==> src/rtl/spi_core_if.sv <==
// Slot bus between the MMIO controller and the SPI master peripheral.
// The controller drives the strobes; the core returns combinational read data.
interface spi_core_if;
  logic        cs;
  logic        read;
  logic        write;
  logic [4:0]  reg_addr;
  logic [31:0] wr_data;
  logic [31:0] rd_data;

  modport master (
    output cs, read, write, reg_addr, wr_data,
    input  rd_data
  );

  modport slave (
    input  cs, read, write, reg_addr, wr_data,
    output rd_data
  );
endinterface

==> src/rtl/spi_core.sv <==
// 8-bit SPI master slot: programmable divisor, CPOL/CPHA, S slave selects.
// Timing settings are captured at transfer start so reconfiguration is safe.
module spi_core #(
  parameter int S = 2
) (
  input  logic         clk,
  input  logic         reset,
  spi_core_if.slave    bus,
  output logic         spi_sclk,
  output logic         spi_mosi,
  input  logic         spi_miso,
  output logic [S-1:0] spi_ss_n,
  output logic         spi_done
);

  localparam logic [1:0] IDLE = 2'd0;
  localparam logic [1:0] DLY  = 2'd1;
  localparam logic [1:0] P0   = 2'd2;
  localparam logic [1:0] P1   = 2'd3;

  logic [1:0]   state_q, state_d;
  logic [15:0]  c_q, c_d;
  logic [2:0]   n_q, n_d;
  logic [7:0]   tx_q, tx_d;
  logic [7:0]   rx_q, rx_d;
  logic [7:0]   rxb_q, rxb_d;
  logic [15:0]  dv_q, dv_d;
  logic         pol_q, pol_d;
  logic         pha_q, pha_d;
  logic [S-1:0] ss_q;
  logic [15:0]  dvsr_q;
  logic         cpol_q;
  logic         cpha_q;
  logic         wr1, wr2, wr3;
  logic         last;
  logic         ready;

  always_comb begin
    wr1 = 1'b0;
    wr2 = 1'b0;
    wr3 = 1'b0;
    if (bus.cs && bus.write) begin
      unique case (bus.reg_addr)
        5'd1:    wr1 = 1'b1;
        5'd2:    wr2 = 1'b1;
        5'd3:    wr3 = 1'b1;
        default: ;
      endcase
    end
  end

  assign last = (c_q == dv_q);

  always_comb begin
    state_d  = state_q;
    c_d      = c_q;
    n_d      = n_q;
    tx_d     = tx_q;
    rx_d     = rx_q;
    rxb_d    = rxb_q;
    dv_d     = dv_q;
    pol_d    = pol_q;
    pha_d    = pha_q;
    spi_done = 1'b0;
    unique case (state_q)
      IDLE: begin
        if (wr3) begin
          tx_d    = bus.wr_data[7:0];
          n_d     = 3'd0;
          c_d     = 16'd0;
          dv_d    = dvsr_q;
          pol_d   = cpol_q;
          pha_d   = cpha_q;
          state_d = cpha_q ? DLY : P0;
        end
      end
      DLY: begin
        if (last) begin
          c_d     = 16'd0;
          state_d = P0;
        end else begin
          c_d = c_q + 16'd1;
        end
      end
      P0: begin
        if (last) begin
          c_d     = 16'd0;
          rx_d    = {rx_q[6:0], spi_miso};
          state_d = P1;
        end else begin
          c_d = c_q + 16'd1;
        end
      end
      P1: begin
        if (last) begin
          c_d = 16'd0;
          if (n_q == 3'd7) begin
            rxb_d    = rx_q;
            spi_done = 1'b1;
            state_d  = IDLE;
          end else begin
            tx_d    = {tx_q[6:0], 1'b0};
            n_d     = n_q + 3'd1;
            state_d = P0;
          end
        end else begin
          c_d = c_q + 16'd1;
        end
      end
      default: state_d = IDLE;
    endcase
  end

  always_ff @(posedge clk) begin
    if (reset) begin
      state_q <= IDLE;
      c_q     <= '0;
      n_q     <= '0;
      tx_q    <= '0;
      rx_q    <= '0;
      rxb_q   <= '0;
      dv_q    <= '0;
      pol_q   <= 1'b0;
      pha_q   <= 1'b0;
      ss_q    <= '1;
      dvsr_q  <= '0;
      cpol_q  <= 1'b0;
      cpha_q  <= 1'b0;
    end else begin
      state_q <= state_d;
      c_q     <= c_d;
      n_q     <= n_d;
      tx_q    <= tx_d;
      rx_q    <= rx_d;
      rxb_q   <= rxb_d;
      dv_q    <= dv_d;
      pol_q   <= pol_d;
      pha_q   <= pha_d;
      if (wr1) ss_q <= bus.wr_data[S-1:0];
      if (wr2) begin
        dvsr_q <= bus.wr_data[15:0];
        cpol_q <= bus.wr_data[16];
        cpha_q <= bus.wr_data[17];
      end
    end
  end

  assign ready = (state_q == IDLE);

  // Idle clock level tracks the live CPOL so the line settles before a start.
  always_comb begin
    if (ready) spi_sclk = cpol_q;
    else if (pha_q) spi_sclk = pol_q ^ (state_q == P0);
    else spi_sclk = pol_q ^ (state_q == P1);
  end

  assign spi_mosi = !ready && tx_q[7];
  assign spi_ss_n = ss_q;

  assign bus.rd_data = (bus.reg_addr == 5'd0)
                     ? {23'b0, ready, rxb_q}
                     : 32'h0;

  logic unused_bus;
  assign unused_bus = ^{bus.read, bus.wr_data[31:18]};

endmodule

==> src/flat_wrapper.sv <==
// flat-port wrapper written by rule: the top's interface ports become plain ports
module spi_core_flat 
#(
  parameter int S = 2
)
  (clk, reset, spi_sclk, spi_mosi, spi_miso, spi_ss_n, spi_done, bus_cs, bus_read, bus_write, bus_reg_addr, bus_wr_data, bus_rd_data);
  spi_core_if bus_i ();
  input  logic clk;
  input  logic reset;
  output logic spi_sclk;
  output logic spi_mosi;
  input  logic spi_miso;
  output logic [S-1:0] spi_ss_n;
  output logic spi_done;
  input wire logic [$bits(bus_i.cs)-1:0] bus_cs;
  input wire logic [$bits(bus_i.read)-1:0] bus_read;
  input wire logic [$bits(bus_i.write)-1:0] bus_write;
  input wire logic [$bits(bus_i.reg_addr)-1:0] bus_reg_addr;
  input wire logic [$bits(bus_i.wr_data)-1:0] bus_wr_data;
  output wire logic [$bits(bus_i.rd_data)-1:0] bus_rd_data;
  assign bus_i.cs = bus_cs;
  assign bus_i.read = bus_read;
  assign bus_i.write = bus_write;
  assign bus_i.reg_addr = bus_reg_addr;
  assign bus_i.wr_data = bus_wr_data;
  assign bus_rd_data = bus_i.rd_data;
  spi_core #(.S(S)) u_core (.clk(clk), .reset(reset), .bus(bus_i), .spi_sclk(spi_sclk), .spi_mosi(spi_mosi), .spi_miso(spi_miso), .spi_ss_n(spi_ss_n), .spi_done(spi_done));
endmodule
==> config.mk <==
export PLATFORM = ihp-sg13g2
export DESIGN_NAME = spi_core_flat
export DESIGN_NICKNAME = d
export VERILOG_FILES = /design/src/rtl/spi_core_if.sv /design/src/rtl/spi_core.sv /design/src/flat_wrapper.sv
export SDC_FILE = /design/constraint.sdc
export NUM_CORES = 1
export LEC_CHECK = 0
export CAP_MARGIN = 40
export CORE_UTILIZATION = 40
export CTS_CLUSTER_DIAMETER = 100
export DETAILED_ROUTE_END_ITERATION = 7
export DONT_BUFFER_PORTS = 1
export PLACE_DENSITY = 0.53
export SYNTH_ARGS = -nofsm -noshare
export SYNTH_HDL_FRONTEND = slang
export SYNTH_SLANG_ARGS = --single-unit
==> constraint.sdc <==
create_clock -name clk -period 2.9 [get_ports clk]
set_clock_uncertainty 0.05 [all_clocks]
set_input_delay 0.58 -clock clk [delete_from_list [all_inputs] [get_ports clk]]
set_output_delay 0.58 -clock clk [all_outputs]
set_load 0.01 [all_outputs]
==> results of run 1 <==
[registers in the layout (all words and copies together), names as in the netlist]
register	cells
u_core.cpol_q	1
u_core.n_q	3
u_core.pol_q	1
u_core.rxb_q	8
u_core.spi_ss_n	2
u_core.c_q	16
u_core.tx_q	8
u_core.dv_q	16
u_core.rx_q	8
u_core.dvsr_q	16
u_core.state_q	2
u_core.cpha_q	1
u_core.pha_q	1
[per-layer routing]
| layer | wire length, um | up-vias | share of wire [%] | GRT usage (%) |
|---|---|---|---|---|
| Metal5 | 0 | - | 0 | 0 |
| Metal4 | 187 | 0 | 1.3 | 0 |
| Metal3 | 5950 | 44 | 41 | 9.58 |
| Metal2 | 8230 | 1515 | 57 | 16.4 |
| Metal1 | - | 1834 | - | - |
[through the flow]
step / utilization (%) / hold WS, ps / total power [W] / worst slack, ps
after floorplan: - / 213 / 0.00160 / 1160
after global placement: 43.1 / 227 / 0.00159 / 930
after detailed placement: 43.1 / 230 / 0.00159 / 902
after CTS: 47.2 / 238 / 0.00282 / 700
after global routing: 47.2 / 251 / 0.00287 / 545
final: 47.2 / 234 / 0.00280 / 765
[cells by family after synthesis]
| logic type | synth area share (%) |
|---|---|
| AOI/OAI and AO/OA | 7.37 |
| xor gates and xnor gates | 5.68 |
| buffers and inverters | 7.02 |
| DFF | 49.8 |
| muxes | 3.55 |
| other | 0.178 |
| and+or+nand+nor | 26.4 |
[final timing paths]
| path | from | end | slack, ps | depth (start not counted) |
|---|---|---|---|---|
| setup / recovery | u_core.c_q[0]$_SDFFE_PP0P_ | spi_done | 770 | 4 |
| hold / removal | u_core.n_q[2]$_SDFFE_PP0P_ | u_core.n_q[2]$_SDFFE_PP0P_ | 230 | 2 |
| setup reg to reg | u_core.c_q[0]$_SDFFE_PP0P_ | u_core.rxb_q[6]$_SDFFE_PP0P_ | 1020 | 6 |
| hold reg to reg | u_core.n_q[2]$_SDFFE_PP0P_ | u_core.n_q[2]$_SDFFE_PP0P_ | 230 | 2 |
[cell usage after synthesis (4+ instances only)]
master	number
or4_1	8
a21oi_1	51
o21ai_1	4
and2_1	22
nor2_1	26
nor2b_1	27
buf_2	12
nor3_1	11
buf_4	4
inv_1	7
xor2_1	28
mux2_1	16
xnor2_1	4
buf_1	41
nand4_1	21
nand3_1	24
dfrbpq_1	83
nand2_1	89
[power by group through the flow]
stage                     clock, W  sequential [W]  combinational [W]
after global placement           0         0.00156          0.0000304
after CTS                  0.00124         0.00155          0.0000308
after floorplan                  0         0.00156          0.0000411
final                      0.00122         0.00155          0.0000343
after global routing       0.00129         0.00155          0.0000402
after detailed placement         0         0.00156          0.0000308
[cell type report]
type                       count  area share (%)
multi-input combinational    354            37.4
clock buffer                  17            7.97
sequential                    83            43.2
timing repair buffer          27            2.08
tie                          106            8.18
inverter                       7           0.405
clock inverter                13           0.752
[worst max-delay path: stages, from the launching register on]
cell      delay, ps
dfrbpq_1        220
xor2_1          120
nor4_1          230
nand4_1         350
nor3_2          290
==> impl_results.md, run 1 <==
- FMAX: 468 MHz
- Die footprint: 31,700 um^2
- Filler Cell Count: 1,193
- Vert. Die Dim: 178 um
- Number of CTS-inserted buffers: 17
- Ant. Diodes: 0
- Ys flop type: dfrbpq_1
- Area contributors post-synth: dfrbpq_1 (50%), nand2_1 (7.9%), a21oi_1 (5.7%), xor2_1 (5.0%), buf_1 (3.6%)
- Slew at the pin closest to its max-slew limit: 406 ps
- Floorplan core area: 19,900 um^2
- Htree depth: 4
- Total net switching power: 0.000412 W
- Cell taking the most area after synthesis: dfrbpq_1
- Die W: 178 um
- Max transition margin: 83.8%
- Initial Util: 41.0%
- Clock network power share: 43.5%
- Synth Instances: 506
- Layout area overhead: 15.1%
- Routed len/inst: 23.7 um
- Drc violations: 0
- Worst-Skew Late Latency: 300 ps
- Crit path DAT: 1500 ps
- IO Port Bufs: 0
- Distinct cells, synth: 33
- Syn avg cell area: 16.2 um^2
- HPWL after DPL: 10,800 um
- Root Buffer: buf_8
- RSZ-0062 raised after global routing: false
- Multi-input gate area: 3520 um^2
- Max-slew violations: 0
- Period utilization: 73.6%
- Clk pin slew, worst setup/hold paths: 30 ps
- Sequential share of the synthesized area: 49.8%
- Setup Buffers After CTS: 0
- Leak: 698 nW
- Drt first pass iters: 4
- Largest buffer count on any clock path: 2
- Max_cap viols: 0
- Vias in the first global route: 3,528
- Final hold violation count: 0
- Antenna violations before repair: 0
- Ratio of cells with drive above 1 in the final layout: 3.79%
- Final min period: 2130 ps
- Cell Area, Synth: 8170 um^2
- Overflow after GRT: 0
- Resized Gates After CTS: 0
- DR vias/cell: 5.59
- VDD IR max: 8.48 mV
- Number of synthesis warnings: 1
- Row cnt: 37
- Largest net degree at the start of global routing: 76
- Sequential power share: 55.2%
- Setup TNS: 0 ps
- Final ANT Viol Nets: 0
- Post-route cell area: 9410 um^2
- Total global-route track usage: 6.32%
- Max-fanout violation count: 1
- Int Power: 0.00239 W
- Setup-failing EPs final: 0
- Synthesized flop and latch total: 83
- Post-CTS Hold Buffers: 0
- Pwr/cell area: 298 nW/um^2
- Critical path endpoint category: output pin
- IO Count: 80
- Most frequent cells in the layout: nand2_1 (89), dfrbpq_1 (83), tiehi (83)
- Critical path fanouts, max: 5
- First-pass GRT wire length: 22,700 um
- Combinational share of power: 1.2%
- Commonest non-fill, non-tap cell in the layout: nand2_1
- Tapcell count: 0
- Nets: 639
- Critical path class: reg -> out
- Register area: 4070 um^2
- Switching Share: 14.7%
- CP Launch Type: register
- TritonCTS clock tree: done
- Area after DPL: 8590 um^2
- Yosys top cell area share: 49.8%
- Hold Crit Class: reg -> reg
- CTS Sinks: 83
- Non-Filler Instances: 607
- Failing checks: fanout limit
- Vias: 3,393
- Worst EP required: 2270 ps
- DRT Wirelength: 14,400 um
- Status: complete, but fails checks
- Initial DRC Count: 162
- DP Cell Count: 577
- Final Wtd Congestion: 0.472
Power figures use the tool's default switching activity.
==> run 2: changes to the inputs <==
==> constraint.sdc (replaced) <==
create_clock -name clk -period 2.17 [get_ports clk]
set_clock_uncertainty 0.05 [all_clocks]
set_input_delay 0.434 -clock clk [delete_from_list [all_inputs] [get_ports clk]]
set_output_delay 0.434 -clock clk [all_outputs]
set_load 0.01 [all_outputs]
==> impl_results.md, run 2 (synthesis results as in run 1) <==
- Final min period: 1880 ps
- Total global-route track usage: 6.55% (+0.23 points)
- Clk pin slew, worst setup/hold paths: 30 ps (about the same)
- Commonest non-fill, non-tap cell in the layout: nand2_1
- Vias in the first global route: 3,350 (-5.0%)
- Die footprint: 31,700 um^2 (unchanged)
- Final ANT Viol Nets: 0 (unchanged)
- R2R setup slack: 350 ps (-670 ps)
- Nets: 643 (+0.63%)
- Vias: 3,339 (-1.6%)
- Setup Buffers After CTS: 0 (unchanged)
- Post-route cell area: 9450 um^2 (+0.48%)
- TritonCTS clock tree: done
- IO Count: 80 (unchanged)
- HPWL after DPL: 11,200 um (+3.9%)
- CTS Sinks: 83 (unchanged)
- Critical path fanouts, max: 5 (unchanged)
- Resized Gates After CTS: 0 (unchanged)
- DRT Wirelength: 14,600 um (+1.8%)
- Hold Path End: u_core.dvsr_q[3]$_SDFFE_PP0P_
- Pwr/cell area: 396 nW/um^2 (+33%)
- Largest buffer count on any clock path: 2 (unchanged)
- Layout area overhead: 15.7%
- Max transition margin: 82.7% (-1.2 points)
- Htree depth: 4 (unchanged)
- Routed len/inst: 23.9 um (+1.1%)
- Slew at the pin closest to its max-slew limit: 435 ps (+29.0 ps)
- IO Port Bufs: 0 (unchanged)
- Leak: 697 nW (-0.13%)
- Largest net degree at the start of global routing: 76 (unchanged)
- Largest regs: u_core.c_q: 16 flops, u_core.dv_q: 16 flops, u_core.dvsr_q: 16 flops
- Vert. Die Dim: 178 um (unchanged)
- RSZ-0062 raised after global routing: false
- Area after DPL: 8630 um^2 (+0.53%)
- Worst EP required: 1690 ps (-580 ps)
- Worst r2r src: u_core.c_q[0]$_SDFFE_PP0P_
- First-pass GRT wire length: 23,000 um (+1.4%)
- Hold Crit Class: in -> reg
- Max-slew violations: 0 (unchanged)
- Critical path class: reg -> out
- Max-fanout violation count: 1 (unchanged)
- Number of CTS-inserted buffers: 17 (unchanged)
- Status: complete, but fails checks
- Initial DRC Count: 157 (-3.1%)
- Ratio of cells with drive above 1 in the final layout: 3.93% (+0.14 points)
- Die W: 178 um (unchanged)
- Tapcell count: 0 (unchanged)
- Failing checks: fanout limit
- Worst-Skew Late Latency: 290 ps (about the same)
- Antenna violations before repair: 0 (unchanged)
- Hold path depth: 1 (-1)
- FF-to-FF End: u_core.c_q[7]$_SDFFE_PP0P_
- R2R cell count: 7 (+1)
- DR vias/cell: 5.46 (-2.2%)
- Post-CTS Hold Buffers: 0 (unchanged)
- Max_cap viols: 0 (unchanged)
- WHS: 155 ps (-79.9 ps)
- Final Wtd Congestion: 0.474 (+0.42%)
- Crit path DAT: 1400 ps (-100 ps)
- Critical path endpoint category: output pin
- Crit path launch: u_core.c_q[0]$_SDFFE_PP0P_
- Overflow after GRT: 0 (unchanged)
- FMAX: 531 MHz
- VDD IR max: 12.3 mV (+45%)
- Drc violations: 0 (unchanged)
- Period utilization: 86.8%
- Row cnt: 37 (unchanged)
- Root Buffer: buf_8
- Most frequent cells in the layout: nand2_1 (89), dfrbpq_1 (83), tiehi (83)
- Setup-failing EPs final: 0 (unchanged)
- Hold Crit Start: reset
- Drt first pass iters: 4 (unchanged)
- Ant. Diodes: 0 (unchanged)
- Final hold violation count: 0 (unchanged)
- Setup TNS: 0 ps (unchanged)
- Floorplan core area: 19,900 um^2 (unchanged)
- CP Launch Type: register
- Initial Util: 41.0% (unchanged)
[run 2: changes by cell type in the layout (fill, tap and decap cells not counted), sizes merged]
cell  change
buf       +4
[run 2: how the worst max path moves through the flow]
stage | end | slack (ps)
after floorplan | spi_done | 710
after global placement | u_core.c_q[7]$_SDFFE_PP0P_ | 350
after detailed placement | u_core.c_q[7]$_SDFFE_PP0P_ | 300
after CTS | spi_done | 220
after global routing | spi_done | 50
final | spi_done | 290
[run 2: final cells by class]
cell class | count | area [um^2]
Clock inverter | 13 | 70.8
Timing Repair Buffer | 31 | 241
Inverter | 7 | 38.1
Tie cell | 106 | 769
Fill cell | 1183 | 10500
Sequential cell | 83 | 4070
Multi-Input combinational cell | 354 | 3520
Clock buffer | 17 | 749
[run 2: stage by stage]
stage | util, % | setup WS, ps | total power (W) | cells
6_report | 47.4 | 286 | 0.00375 | 611
3_5_place_dp | 43.3 | 301 | 0.00213 | 581
4_1_cts | 47.4 | 225 | 0.00378 | 611
5_1_grt | 47.4 | 54.8 | 0.00385 | 611
2_1_floorplan | - | 712 | 0.00214 | 610
3_3_place_gp | 43.3 | 354 | 0.00213 | 581
[run 2: where the power goes]
| part | internal (W) | switching, W |
|---|---|---|
| clock network | 0.00112 | 0.000508 |
| logic | 0.00000820 | 0.0000390 |
| registers | 0.00207 | 0.000000803 |
[run 2: critical path: stages (launching register included)]
cell	delay, ps
dfrbpq_1	220
xor2_1	120
nor4_1	230
nand4_1	260
nor3_2	280
[run 2: per-layer routing]
metal / vias to the layer above / global-route usage, % / wire length [um]
Metal3: 36 / 9.46 / 5970
Metal1: 1849 / - / -
Metal4: 0 / 0.0286 / 161
Metal5: - / 0 / 0
Metal2: 1454 / 17.6 / 8490
==> run 3: changes to the inputs <==
--- a/config.mk
+++ b/config.mk
@@ -6,11 +6,13 @@
 export NUM_CORES = 1
 export LEC_CHECK = 0
 export CAP_MARGIN = 40
+export CELL_PAD_IN_SITES_DETAIL_PLACEMENT = 0
+export CELL_PAD_IN_SITES_GLOBAL_PLACEMENT = 1
 export CORE_UTILIZATION = 40
 export CTS_CLUSTER_DIAMETER = 100
 export DETAILED_ROUTE_END_ITERATION = 7
 export DONT_BUFFER_PORTS = 1
-export PLACE_DENSITY = 0.53
+export PLACE_DENSITY = 0.65
 export SYNTH_ARGS = -nofsm -noshare
 export SYNTH_HDL_FRONTEND = slang
 export SYNTH_SLANG_ARGS = --single-unit
==> impl_results.md, run 3 (synthesis results as in run 1) <==
- Status: complete, but fails checks
- Failing checks: fanout limit
- DR vias/cell: 5.54 (+1.3%)
- Nets: 643 (unchanged)
- Floorplan core area: 19,900 um^2 (unchanged)
- Slowest-stage cell, CP: nand4_1
- R2R cell count: 7 (unchanged)
- Layout area overhead: 15.5%
- IO Port Bufs: 0 (unchanged)
- Largest buffer count on any clock path: 2 (unchanged)
- Post-route cell area: 9440 um^2 (-0.13%)
- DRT Metal2 WL: 8290 um (-2.3%)
- First-pass GRT wire length: 23,900 um (+3.6%)
- Hold path depth: 1 (unchanged)
- Metal3 Wirelength: 6590 um (+10%)
- Period utilization: 88.8% (+2.0 points)
- Max transition margin: 82.9% (+0.22 points)
- CTS Sinks: 83 (unchanged)
- Critical path class: reg -> out
- Post-CTS Hold Buffers: 0 (unchanged)
- Row cnt: 37 (unchanged)
- Die W: 178 um (unchanged)
- Clock network power share: 43.6% (about the same)
- Number of CTS-inserted buffers: 17 (unchanged)
- Initial DRC Count: 173 (+10%)
- IO Count: 80 (unchanged)
- Slew at the pin closest to its max-slew limit: 430 ps (-5.43 ps)
- Hold Crit Class: in -> reg
- Resized Gates After CTS: 0 (unchanged)
- Critical path fanouts, max: 5 (unchanged)
- Initial Util: 41.0% (unchanged)
- DP Cell Count: 581 (unchanged)
- Setup Buffers After CTS: 0 (unchanged)
- Routed len/inst: 24.7 um (+3.1%)
- Overflow after GRT: 0 (unchanged)
- Leak: 690 nW (-0.97%)
- VDD IR max: 8.75 mV (-29%)
- Final min period: 1930 ps (+42.4 ps)
- Setup TNS: 0 ps (unchanged)
- Htree depth: 4 (unchanged)
- Largest regs: u_core.c_q: 16 flops, u_core.dv_q: 16 flops, u_core.dvsr_q: 16 flops
- Area after DPL: 8620 um^2 (-0.15%)
- HPWL after DPL: 11,600 um (+3.7%)
- Commonest non-fill, non-tap cell in the layout: nand2_1
- Levels on crit path: 4 (unchanged)
- TritonCTS clock tree: done
- Total net switching power: 0.000558 W (+1.8%)
- Ratio of cells with drive above 1 in the final layout: 4.09% (+0.16 points)
- Combinational share of power: 1.2% (about the same)
- Critical path buffers and inverters: 0 (unchanged)
- CP peak stage delay: 300 ps (+20 ps)
- Crit path max-delay family: simple AND/OR/NAND/NOR gates
- Sequential power share: 55.1% (-0.2 points)
- Vias in the first global route: 3,516 (+5.0%)
- Largest net degree at the start of global routing: 76 (unchanged)
- Int Power: 0.00320 W (about the same)
- Switching Share: 14.9% (+0.23 points)
- Filler Cell Count: 1,209 (+2.2%)
- Final Wtd Congestion: 0.493 (+4.1%)
- Total global-route track usage: 6.77% (+0.22 points)
- Final hold violation count: 0 (unchanged)
- RSZ-0062 raised after global routing: false
- Max-slew violations: 0 (unchanged)
- Tapcell count: 0 (unchanged)
- Worst EP required: 1690 ps (about the same)
- Most frequent cells in the layout: nand2_1 (89), dfrbpq_1 (83), tiehi (83)
- Drc violations: 0 (unchanged)
- Drt first pass iters: 4 (unchanged)
- Clk pin slew, worst setup/hold paths: 30 ps (about the same)
- Vias: 3,382 (+1.3%)
- Pwr/cell area: 398 nW/um^2 (+0.37%)
- Ant. Diodes: 0 (unchanged)
- Max-fanout violation count: 1 (unchanged)
- Metal4 Wirelength: 189 um (+17%)
- Critical path endpoint category: output pin
- Non-Filler Instances: 611 (unchanged)
- FMAX: 519 MHz (-2.2%)
- Root Buffer: buf_8
- Max_cap viols: 0 (unchanged)
- Setup-failing EPs final: 0 (unchanged)
- Crit-path cells: xor2_1 -> nor4_1 -> nand4_1 -> nor3_2
- Vert. Die Dim: 178 um (unchanged)
- Antenna violations before repair: 0 (unchanged)
- Die footprint: 31,700 um^2 (unchanged)
- DRT Wirelength: 15,100 um (+3.1%)
- Final ANT Viol Nets: 0 (unchanged)
- Worst-Skew Late Latency: 300 ps (about the same)
- CP Launch Type: register
- Crit path DAT: 1440 ps (+40 ps)
-- run 3: worst paths after layout --
kind                                             startpoint                              to  slack (ps)
worst max-delay path             u_core.c_q[0]$_SDFFE_PP0P_                        spi_done         240
worst min-delay path                                  reset  u_core.state_q[0]$_SDFFE_PP0P_         160
worst max register to register   u_core.c_q[0]$_SDFFE_PP0P_      u_core.c_q[8]$_SDFFE_PP0P_         330
worst min register to register  u_core.tx_q[0]$_SDFFE_PP0P_     u_core.tx_q[0]$_SDFFE_PP0P_         230
-- run 3: power by group through the flow --
| stage | logic (W) | clock network, W | registers (W) |
|---|---|---|---|
| 6_report | 0.0000469 | 0.00164 | 0.00207 |
| 5_1_grt | 0.0000552 | 0.00174 | 0.00207 |
| 3_3_place_gp | 0.0000415 | 0 | 0.00209 |
| 3_5_place_dp | 0.0000420 | 0 | 0.00209 |
| 4_1_cts | 0.0000421 | 0.00167 | 0.00207 |
| 2_1_floorplan | 0.0000549 | 0 | 0.00209 |
-- run 3: routing by layer --
layer / track usage (%) / share of wire, % / vias up
Metal3: 10.6 / 44 / 42
Metal4: 0.0428 / 1.3 / 0
Metal5: 0 / 0 / -
Metal1: - / - / 1844
Metal2: 17.1 / 55 / 1496
-- run 3: through the flow --
| step | worst slack [ps] | hold slack (ps) | power, W | util (%) |
|---|---|---|---|---|
| floorplan | 712 | 213 | 0.00214 | - |
| global placement | 372 | 225 | 0.00213 | 43.2 |
| detailed placement | 313 | 226 | 0.00213 | 43.2 |
| CTS | 192 | 157 | 0.00378 | 47.3 |
| global route | 109 | 154 | 0.00386 | 47.3 |
| finish | 243 | 158 | 0.00376 | 47.3 |
-- run 3: cell type report --
class / instances / area, um^2 / share of cell area (%)
clock buffer: 17 / 749 / 7.94
clock inverter: 13 / 70.8 / 0.750
inverter: 7 / 38.1 / 0.404
multi-input combinational: 354 / 3520 / 37.3
sequential: 83 / 4070 / 43.1
tie: 106 / 769 / 8.15
timing repair buffer: 31 / 229 / 2.42
